### src/rtl/regfile_pkg.sv
// rtl/regfile_pkg.sv - shared defaults and bus-slicing helper for the multi-port register file
package regfile_pkg;

  localparam int RF_DWIDTH = 32;
  localparam int RF_AWIDTH = 5;
  localparam int RF_DEPTH  = 32;
  localparam int REG_ZERO  = 0;

  // Widest flattened bus and widest single field the slicing helper handles
  localparam int RF_BUS_MAX   = 1024;
  localparam int RF_SLICE_MAX = 64;

  // Field idx of width w from a flattened bus; callers truncate to the real field width
  function automatic logic [RF_SLICE_MAX-1:0] get_slice(input logic [RF_BUS_MAX-1:0] bus,
                                                        input int idx, input int w);
    logic [RF_BUS_MAX-1:0] sh;
    sh = bus >> (idx * w);
    return sh[RF_SLICE_MAX-1:0] & ((RF_SLICE_MAX'(1) << w) - RF_SLICE_MAX'(1));
  endfunction

endpackage

### src/rtl/regfile_rd_port.sv
// rtl/regfile_rd_port.sv - one read port: write-through bypass data and next-state pending bit
module regfile_rd_port
  import regfile_pkg::*;
#(
  parameter int DWIDTH = RF_DWIDTH,
  parameter int AWIDTH = RF_AWIDTH,
  parameter int DEPTH  = RF_DEPTH,
  parameter int NWRITE = 2
) (
  input  logic [AWIDTH-1:0]        ra_i,
  input  logic [DWIDTH-1:0]        stored_i,
  input  logic [NWRITE-1:0]        we_eff_i,
  input  logic [NWRITE*AWIDTH-1:0] wa_i,
  input  logic [NWRITE*DWIDTH-1:0] wd_i,
  input  logic [NWRITE-1:0]        wclr_i,
  input  logic                     set_eff_i,
  input  logic [AWIDTH-1:0]        set_addr_i,
  input  logic [DEPTH-1:0]         busy_i,
  output logic [DWIDTH-1:0]        rd_o,
  output logic                     busy_o
);

  localparam int                IW      = (DEPTH > 1) ? $clog2(DEPTH) : 1;
  localparam logic [AWIDTH:0]   DEPTH_A = (AWIDTH+1)'(DEPTH);
  localparam logic [AWIDTH-1:0] ZERO_A  = AWIDTH'(REG_ZERO);

  // Later (higher-index) matching writes override earlier ones; a set overrides any clear
  always_comb begin
    rd_o   = '0;
    busy_o = 1'b0;
    if (ra_i != ZERO_A && {1'b0, ra_i} < DEPTH_A) begin
      rd_o   = stored_i;
      busy_o = busy_i[ra_i[IW-1:0]];
      for (int i = 0; i < NWRITE; i++) begin
        if (we_eff_i[i] && AWIDTH'(get_slice(RF_BUS_MAX'(wa_i), i, AWIDTH)) == ra_i) begin
          rd_o = DWIDTH'(get_slice(RF_BUS_MAX'(wd_i), i, DWIDTH));
          if (wclr_i[i]) busy_o = 1'b0;
        end
      end
      if (set_eff_i && set_addr_i == ra_i) busy_o = 1'b1;
    end
  end

endmodule

### src/rtl/regfile_mp.sv
// rtl/regfile_mp.sv - multi-port register file with registered bypassed reads and pending scoreboard
module regfile_mp
  import regfile_pkg::*;
#(
  parameter int DWIDTH = RF_DWIDTH,
  parameter int AWIDTH = RF_AWIDTH,
  parameter int DEPTH  = RF_DEPTH,
  parameter int NREAD  = 3,
  parameter int NWRITE = 2
) (
  input  logic                     clk,
  input  logic                     rst_n,
  input  logic                     stall,
  input  logic [NWRITE-1:0]        we,
  input  logic [NWRITE*AWIDTH-1:0] wa,
  input  logic [NWRITE*DWIDTH-1:0] wd,
  input  logic [NWRITE-1:0]        wclr,
  input  logic                     set_en,
  input  logic [AWIDTH-1:0]        set_addr,
  input  logic [NREAD*AWIDTH-1:0]  ra,
  output logic [NREAD*DWIDTH-1:0]  rd,
  output logic [NREAD-1:0]         rd_busy,
  output logic [DEPTH-1:0]         busy_vec
);

  localparam int                IW      = (DEPTH > 1) ? $clog2(DEPTH) : 1;
  localparam logic [AWIDTH:0]   DEPTH_A = (AWIDTH+1)'(DEPTH);
  localparam logic [AWIDTH-1:0] ZERO_A  = AWIDTH'(REG_ZERO);

  logic [DWIDTH-1:0]        mem_q [DEPTH];
  logic [DWIDTH-1:0]        mem_d [DEPTH];
  logic [DEPTH-1:0]         busy_q, busy_d;
  logic [NREAD*DWIDTH-1:0]  rd_q, rd_d;
  logic [NREAD-1:0]         rdb_q, rdb_d;
  logic [NWRITE-1:0]        we_eff;
  logic [AWIDTH-1:0]        wa_a [NWRITE];
  logic [DWIDTH-1:0]        wd_a [NWRITE];
  logic                     set_eff;

  function automatic logic addr_ok(input logic [AWIDTH-1:0] a);
    return (a != ZERO_A) && ({1'b0, a} < DEPTH_A);
  endfunction

  // Qualify writes and sets: x0, out-of-range targets and stalled cycles never take effect
  always_comb begin
    for (int i = 0; i < NWRITE; i++) begin
      wa_a[i]   = AWIDTH'(get_slice(RF_BUS_MAX'(wa), i, AWIDTH));
      wd_a[i]   = DWIDTH'(get_slice(RF_BUS_MAX'(wd), i, DWIDTH));
      we_eff[i] = we[i] && addr_ok(wa_a[i]) && !stall;
    end
    set_eff = set_en && addr_ok(set_addr) && !stall;
  end

  // Storage next state: ascending port order so the highest-index writer lands last
  always_comb begin
    mem_d = mem_q;
    for (int i = 0; i < NWRITE; i++) begin
      if (we_eff[i]) mem_d[wa_a[i][IW-1:0]] = wd_a[i];
    end
  end

  // Scoreboard next state: clears first, then a set so a new producer wins over a retiring one
  always_comb begin
    busy_d = busy_q;
    for (int i = 0; i < NWRITE; i++) begin
      if (we_eff[i] && wclr[i]) busy_d[wa_a[i][IW-1:0]] = 1'b0;
    end
    if (set_eff) busy_d[set_addr[IW-1:0]] = 1'b1;
    busy_d[0] = 1'b0;
  end

  for (genvar j = 0; j < NREAD; j++) begin : g_rd
    logic [AWIDTH-1:0] ra_j;
    assign ra_j = ra[j*AWIDTH +: AWIDTH];

    regfile_rd_port #(
      .DWIDTH(DWIDTH), .AWIDTH(AWIDTH), .DEPTH(DEPTH), .NWRITE(NWRITE)
    ) u_rd (
      .ra_i      (ra_j),
      .stored_i  (mem_q[ra_j[IW-1:0]]),
      .we_eff_i  (we_eff),
      .wa_i      (wa),
      .wd_i      (wd),
      .wclr_i    (wclr),
      .set_eff_i (set_eff),
      .set_addr_i(set_addr),
      .busy_i    (busy_q),
      .rd_o      (rd_d[j*DWIDTH +: DWIDTH]),
      .busy_o    (rdb_d[j])
    );
  end

  // All state frozen on stall; reset drops every in-flight write and pending bit
  always_ff @(posedge clk or negedge rst_n) begin
    if (!rst_n) begin
      for (int k = 0; k < DEPTH; k++) mem_q[k] <= '0;
      busy_q <= '0;
      rd_q   <= '0;
      rdb_q  <= '0;
    end else if (!stall) begin
      mem_q  <= mem_d;
      busy_q <= busy_d;
      rd_q   <= rd_d;
      rdb_q  <= rdb_d;
    end
  end

  assign rd       = rd_q;
  assign rd_busy  = rdb_q;
  assign busy_vec = busy_q;

  a_x0_zero:  assert property (@(posedge clk) disable iff (!rst_n) mem_q[0] == '0);
  a_busy0:    assert property (@(posedge clk) disable iff (!rst_n) !busy_q[0]);
  a_rd_known: assert property (@(posedge clk) disable iff (!rst_n) !$isunknown(rd_q));

endmodule
### config.mk
export PLATFORM = asap7
export DESIGN_NAME = regfile_mp
export DESIGN_NICKNAME = d
export VERILOG_FILES = /design/src/rtl/regfile_pkg.sv /design/src/rtl/regfile_rd_port.sv /design/src/rtl/regfile_mp.sv
export SDC_FILE = /design/constraint.sdc
export NUM_CORES = 2
export LEC_CHECK = 0
export BUFFER_PORTS_ARGS = -buffer_cell BUFx2_ASAP7_75t_R
export CAP_MARGIN = 15
export CORE_MARGIN = 1
export CORE_UTILIZATION = 58
export CORNER = TC
export CTS_CLUSTER_DIAMETER = 30
export DETAILED_ROUTE_END_ITERATION = 6
export PLACE_DENSITY = 0.8
export SLEW_MARGIN = 20
export SYNTH_ARGS = -nofsm -noshare
export SYNTH_HDL_FRONTEND = slang
export SYNTH_SLANG_ARGS = --single-unit
### constraint.sdc
# times in ps, capacitances in fF
create_clock -name clk -period 410 [get_ports clk]
set_clock_uncertainty 15 [all_clocks]
set_input_delay 102.5 -clock clk [delete_from_list [all_inputs] [get_ports clk]]
set_output_delay 102.5 -clock clk [all_outputs]
set_load 1 [all_outputs]
Yosys cells after proc, flatten, opt, wreduce, memory -nomap -nowiden
Cells that the tools add are included.
{ "totals": {"wordCells": 158, "in_bits": 102, "regBits": 1154} }
{ "op_classes": {"mux": 59, "magnitude_cmp": 16, "n_eq_ne": 9, "reduce_logical": 29, "bitwise_logic": 10} }
{ "op_table": {"columns": ["operator", "count"], "rows": [
  ["1024-bit bitwise mux", 2],
  ["1024-bit 2-to-1 mux", 2],
  ["32-bit 2-to-1 mux", 20],
  ["32-bit binary-select mux with 5-bit select", 3],
  ["32-bit demux with 5-bit select", 2],
  ["32-bit bitwise AND", 2],
  ["32-bit NOT", 2],
  ["5-bit equality test", 9],
  ["5-bit by 6-bit less-than comparator with 1-bit output (second input constant)", 6],
  ["32-bit bitwise OR", 1],
  ["6-bit >= comparator (second input constant)", 5],
  ["5-bit NOT with 6-bit output", 5],
  ["5-bit nonzero test", 6],
  ["1-bit 2-to-1 mux", 24],
  ["1-bit logical AND", 22],
  ["1-bit binary-select mux with 5-bit select", 3],
  ["1-bit demux with 5-bit select", 3],
  ["5-bit by 1-bit >= comparator with 1-bit output (second input constant)", 3],
  ["6-bit by 1-bit less-than comparator with 1-bit output (second input constant)", 2],
  ["1-bit zero test", 1]
]} }

Depth between registers and ports, before layout
{ "logic_depth": {"depth_word": 11, "mapped_depth": 12, "mapped_depth_nobuf": 7} }

Modules after synthesis
From an unflattened synthesis, not the netlist that was laid out.
{ "hier_totals": {"hier_cells": 11999, "hier_area_um2": 1457.431} }
{ "modules_own_cells": {"columns": ["mod", "instances", "cells_per_inst", "area_per_inst_um2"], "rows": [
  ["regfile_mp", 1, 11243, 1379.443],
  ["regfile_rd_port", 3, 252, 25.996]
]} }

Worst setup path after synthesis
OpenSTA, ideal clock, no wires.
{ "synth_timing": {"kind": "input port to flip-flop", "startpoint": "input port wa[2]", "endpoint": "register mem_q[803] (netlist name)", "setup_slack_ps": 3.2, "cell_stages": 12, "n_path_buf": 5, "required_ps": 376.2, "t_arrival_ps": 372.9, "cell_sequence": "BUFx6f -> OR5x1 -> AND3x1 -> BUFx6f -> AND3x4 -> BUFx12f -> AND2x4 -> BUFx12f -> BUFx12f -> NOR2x1 -> AO221x1 -> OA21x2"} }
{ "synth_via": {"elab_chain_cells": 9, "elab_cells_between_ends": 13, "cone_classes": "2 x order compare; 6 x mux; 1 x bitwise; 4 x reduce/logical"} }
{ "synth_rtl": {"columns": ["item", "line_no", "rtl"], "rows": [
  ["start, declared", "regfile_mp.sv:15", "input logic [NWRITE*AWIDTH-1:0] wa,"],
  ["5-bit NOT with 6-bit output (not written as such)", "regfile_mp.sv:58", "if (we_eff[i]) mem_d[wa_a[i][IW-1:0]] = wd_a[i];"],
  ["6-bit >= comparator (not written as such) or 6-bit by 1-bit less-than comparator with 1-bit output (tied branches)", "regfile_mp.sv:58", null],
  ["1-bit logical AND (not written as such)", "regfile_mp.sv:58", null],
  ["32-bit 2-to-1 mux (not written as such)", "regfile_mp.sv:58", null],
  ["32-bit demux with 5-bit select", "regfile_mp.sv:58", null],
  ["1024-bit bitwise mux", "regfile_mp.sv:58", null],
  ["1024-bit 2-to-1 mux *", "regfile_mp.sv:58", null],
  ["1024-bit bitwise mux", "regfile_mp.sv:58", null],
  ["1024-bit 2-to-1 mux *", "regfile_mp.sv:58", null],
  ["end signal, assigned", "regfile_mp.sv:101", "mem_q <= mem_d;"],
  ["end, declared", "regfile_mp.sv:30", "logic [DWIDTH-1:0] mem_q [DEPTH];"]
]} }
Mark *: on every way between the ends. The rest lies on a longest branch, timed or not.
A chain may end at the register's enable or synchronous reset.

Final worst setup path
{ "layout_timing": {"startpoint": "input port ra[0]", "endpoint": "register rd_q[12], in the netlist rd[12]"} }
{ "layout_via": {"elab_chain_cells": 7, "elab_cells_between_ends": 12, "cone_classes": "2 x eq/ne; 6 x mux; 1 x bitwise; 3 x reduce/logical"} }
{ "layout_rtl": {"columns": ["item", "line_no", "rtl"], "rows": [
  ["start, declared", "regfile_mp.sv:20", "input logic [NREAD*AWIDTH-1:0] ra,"],
  ["5-bit NOT with 6-bit output (not written as such)", "regfile_mp.sv:80", ".stored_i (mem_q[ra_j[IW-1:0]]),"],
  ["32-bit binary-select mux with 5-bit select", "regfile_mp.sv:80", null],
  ["32-bit 2-to-1 mux (not written as such) (2 in series)", "regfile_mp.sv:80", null],
  ["32-bit 2-to-1 mux (2 in series)", "regfile_rd_port.sv:35", "if (we_eff_i[i] && AWIDTH'(get_slice(RF_BUS_MAX'(wa_i), i, AWIDTH)) == ra_i) begin"],
  ["32-bit 2-to-1 mux *", "regfile_rd_port.sv:31", "if (ra_i != ZERO_A && {1'b0, ra_i} < DEPTH_A) begin"],
  ["end signal, assigned", "regfile_mp.sv:103", "rd_q <= rd_d;"],
  ["end, declared", "regfile_mp.sv:33", "logic [NREAD*DWIDTH-1:0] rd_q, rd_d;"]
]} }
Mark *: on every way between the ends. The rest lies on a longest branch, timed or not. The select of a mux whose other input is x is not followed.

==> impl_metrics.py <==
metrics = {
    "outcome": {
        "outcome": "finished clean",
    },
    "logic_synthesis": {
        "ys_warn_count": 1,
        "synth_cells": 11328,
        "synth.most_common_cell": "NAND2x1",
        "yosys.area.top_type": "DFFASRHQNx1",
        "ys_ff_latch": 1122,
        "synth_cell_types": 42,
        "avgSynthCellArea_um2": 0.1234,
        "synth_area_leaders": "DFFASRHQNx1 30%, OA211x2 12%, AO221x1 10%",
        "yosys-top-cells-count": "1486 x NAND2x1, 1437 x OA211x2, 1244 x BUFx2",
        "seq_area_frac_synth_pct": 30.44,
        "synth_top_area_share_pct": 30.44,
        "syn_area_mm2": 0.001397,
        "synth-async-reset-ratio_pct": 100.0,
        "synthFlopType": "DFFASRHQNx1",
    },
    "floorplanning": {
        "die_height_um": 51.09,
        "die_area_mm2": 0.002610,
        "core_area_mm2": 0.002396,
        "rows": 181,
        "io_pins": 233,
        "initial_core_util_pct": 58.32,
        "die_x_um": 51.09,
    },
    "power": {
        "pwr_density_cell_mw_per_mm2": 9144,
        "p_int_mw": 9.181,
        "seqPwrFrac_pct": 36.9,
        "clkPwrFrac_pct": 22.7,
        "swShare_pct": 35.06,
        "p_leak_nw": 1182,
        "power.switching_mw": 4.957,
        "combPwrFrac_pct": 40.4,
        "ir_drop_mv": 9.361,
    },
    "route": {
        "wirelength_um": 60460,
        "ant_nets": 0,
        "wl_per_cell_um": 4.636,
        "drt_iter0_drc": 7543,
        "drc": 0,
        "num_vias": 140416,
        "vias_per_cell": 10.77,
        "drtPass1Iterations": 7,
    },
    "global_routing": {
        "grt_overflow": 0,
        "grt_usage_pct": 26.32,
        "grt_max_degree": 86,
        "grt_pass1_wl_um": 80790,
        "grt_pass1_vias": 113873,
    },
    "worst_setup_path": {
        "setup.worst_path.class": "in -> reg",
        "cp_max_fo": 64,
        "start_kind": "input pin",
        "cp.arrival_ps": 473,
        "crit_required_ps": 488,
        "max_stage_delay_ps": 86,
        "critPathLaunch": "ra[0]",
        "cp-end-kind": "register",
        "crit_slowest_cell": "OA211x2",
        "crit_chain": "BUFx8 -> BUFx3 -> BUFx24 -> OA211x2 -> OR3x1 -> OA211x2 -> OA21x2 -> OR3x1 -> AO32x1",
        "r2r-start": "mem_q[415]",
    },
    "layout": {
        "syn2layout_area_growth_pct": 10.65,
        "drive_gt1_share_pct": 35.03,
        "utilization_pct": 64.53,
        "fin_nets": 12638,
        "diodes": 0,
    },
    "placed_design": {
        "dp_slack_ps": -54.82,
        "port_buffers": 231,
        "place.gp.congestion": 0.7297,
        "dp_hpwl_um": 42430,
    },
    "timing": {
        "fin_crit_sh_pct": 96.42,
        "maxSlewHeadroom_pct": 25.66,
        "setup_viol": 0,
        "rsz0062_at_grt": "false",
        "clock.fmax_mhz": 2530,
        "tightest_slew_ps": 237.9,
        "drv_slew": 0,
        "setup_ws_ps": 14.67,
        "final-hold-violation-count": 0,
        "fin_crit_ps": 395.3,
        "hold_ws_ps": 24.49,
        "tns_ps": 0,
    },
    "clocking": {
        "clockRootBuffer": "BUFx16f",
        "numCtsBuffers": 68,
        "postCtsSetupBuffers": 0,
        "clock_latency_ps": 108,
        "cts_tree": "built",
        "clock-sinks": 1122,
        "max-clock-path-buffers": 3,
        "htreeDepth": 3,
        "cts_resized": 0,
        "clk_pin_slew_ps": 16,
    },
    "worst_hold_path": {
        "hp-start": "set_en",
        "hp-class": "in -> reg",
    },
    "job": {
        "maxCapViolCount": 0,
    },
}
-- cell type report --
class,count,area (um^2)
fill,11724,850.0
multi-input combinational,7937,825.0
sequential,1122,425.3
timing repair buffer,1437,159.4
tie,1123,49.12
inverter,847,37.41
clock buffer,101,34.06
tap,453,13.21
clock inverter,22,2.668
-- repair_timing --
item                                   CTS  global route
hold buffers                             1             0
setup endpoints to repair                0             0
endpoints found under the hold margin    6             0
-- critical path, delay by kind of cell --
kind	cells	cell delay (ps)
buffers and inverters	3	81
AND/OR/NAND/NOR	2	56
AO/OA/AOI/OAI	4	177
-- metal layers --
metal	wire length (um)	GRT usage (%)	share of wire, %	vias to the layer above
M7	28	0.03591	0.046	-
M6	828	0.4663	1.4	28
M5	5271	12.34	8.7	762
M4	17370	21.71	29	4718
M3	25090	47.62	42	22895
M2	11870	49.74	20	69844
M1	-	-	-	42169
-- registers in the layout (all words and copies together), names as in the netlist --
| signal | flops |
|---|---|
| rd_busy | 3 |
| mem_q | 992 |
| rd | 96 |
| busy_vec | 31 |
-- power by group through the flow --
stage	Clock, mW	Sequential (mW)	Combinational, mW
global placement	0	5.23	5.40
CTS	3.14	5.19	5.53
detailed placement	0	5.24	5.50
global route	3.23	5.24	5.81
finish	3.21	5.22	5.71
floorplan	0	5.08	4.60
-- final timing paths --
| check | end | slack (ps) | cells after the start |
|---|---|---|---|
| max in group asynchronous | mem_q[394] | 203 | 4 |
| hold / removal | busy_vec[6] | 24 | 4 |
| setup / recovery | rd[12] | 15 | 9 |
| setup reg to reg | rd[63] | 61 | 7 |
| min in group asynchronous | mem_q[715] | 27 | 3 |
| hold reg to reg | busy_vec[6] | 55 | 1 |
-- through the flow --
stage / std cells / total power, mW / instance area, um^2
2_1_floorplan: 12449 / 9.679 / 1447
4_1_cts: 13040 / 13.85 / 1545
6_report: 13042 / 14.14 / 1546
3_3_place_gp: 12916 / 10.63 / 1509
5_1_grt: 13042 / 14.29 / 1546
3_5_place_dp: 12916 / 10.74 / 1509
-- logic make-up (layout without fill, tap and decap cells) --
family          count (synthesis)  count (layout)  synth area share, %
compound gates               4297            4297                35.80
xor+xnor                       45              45               0.5164
buf+inv                      2267            2407                10.52
flops                        1122            1122                30.44
other cells                     2            1123             0.006260
simple gates                 3595            3595                22.73
-- cell usage in the layout (no fill, tap or decap), types with 6 or more instances in the layout --
master and instances:
AO21x1 576, OR4x1 69, NAND2x1 1486, BUFx10 40, AND5x1 25, AND2x2 71, OA21x2 1128, DFFASRHQNx1 1122
BUFx16f 10, OA22x2 15, OA211x2 1437, BUFx24 69, TIEHIx1 1122, BUFx6f 512, INVx3 11, XNOR2x2 40
BUFx3 655, INVx1 835, AOI211x1 14, AND4x1 19, AO33x2 15, OA222x2 6, BUFx8 15, AO222x2 20
AND3x1 190, INVx4 9, BUFx2 235, AO221x1 984, OR3x1 625, AO22x1 22, AO32x1 72, NOR2x1 1002
OR2x2 92
Note: power is estimated with default switching activity, not from simulation.
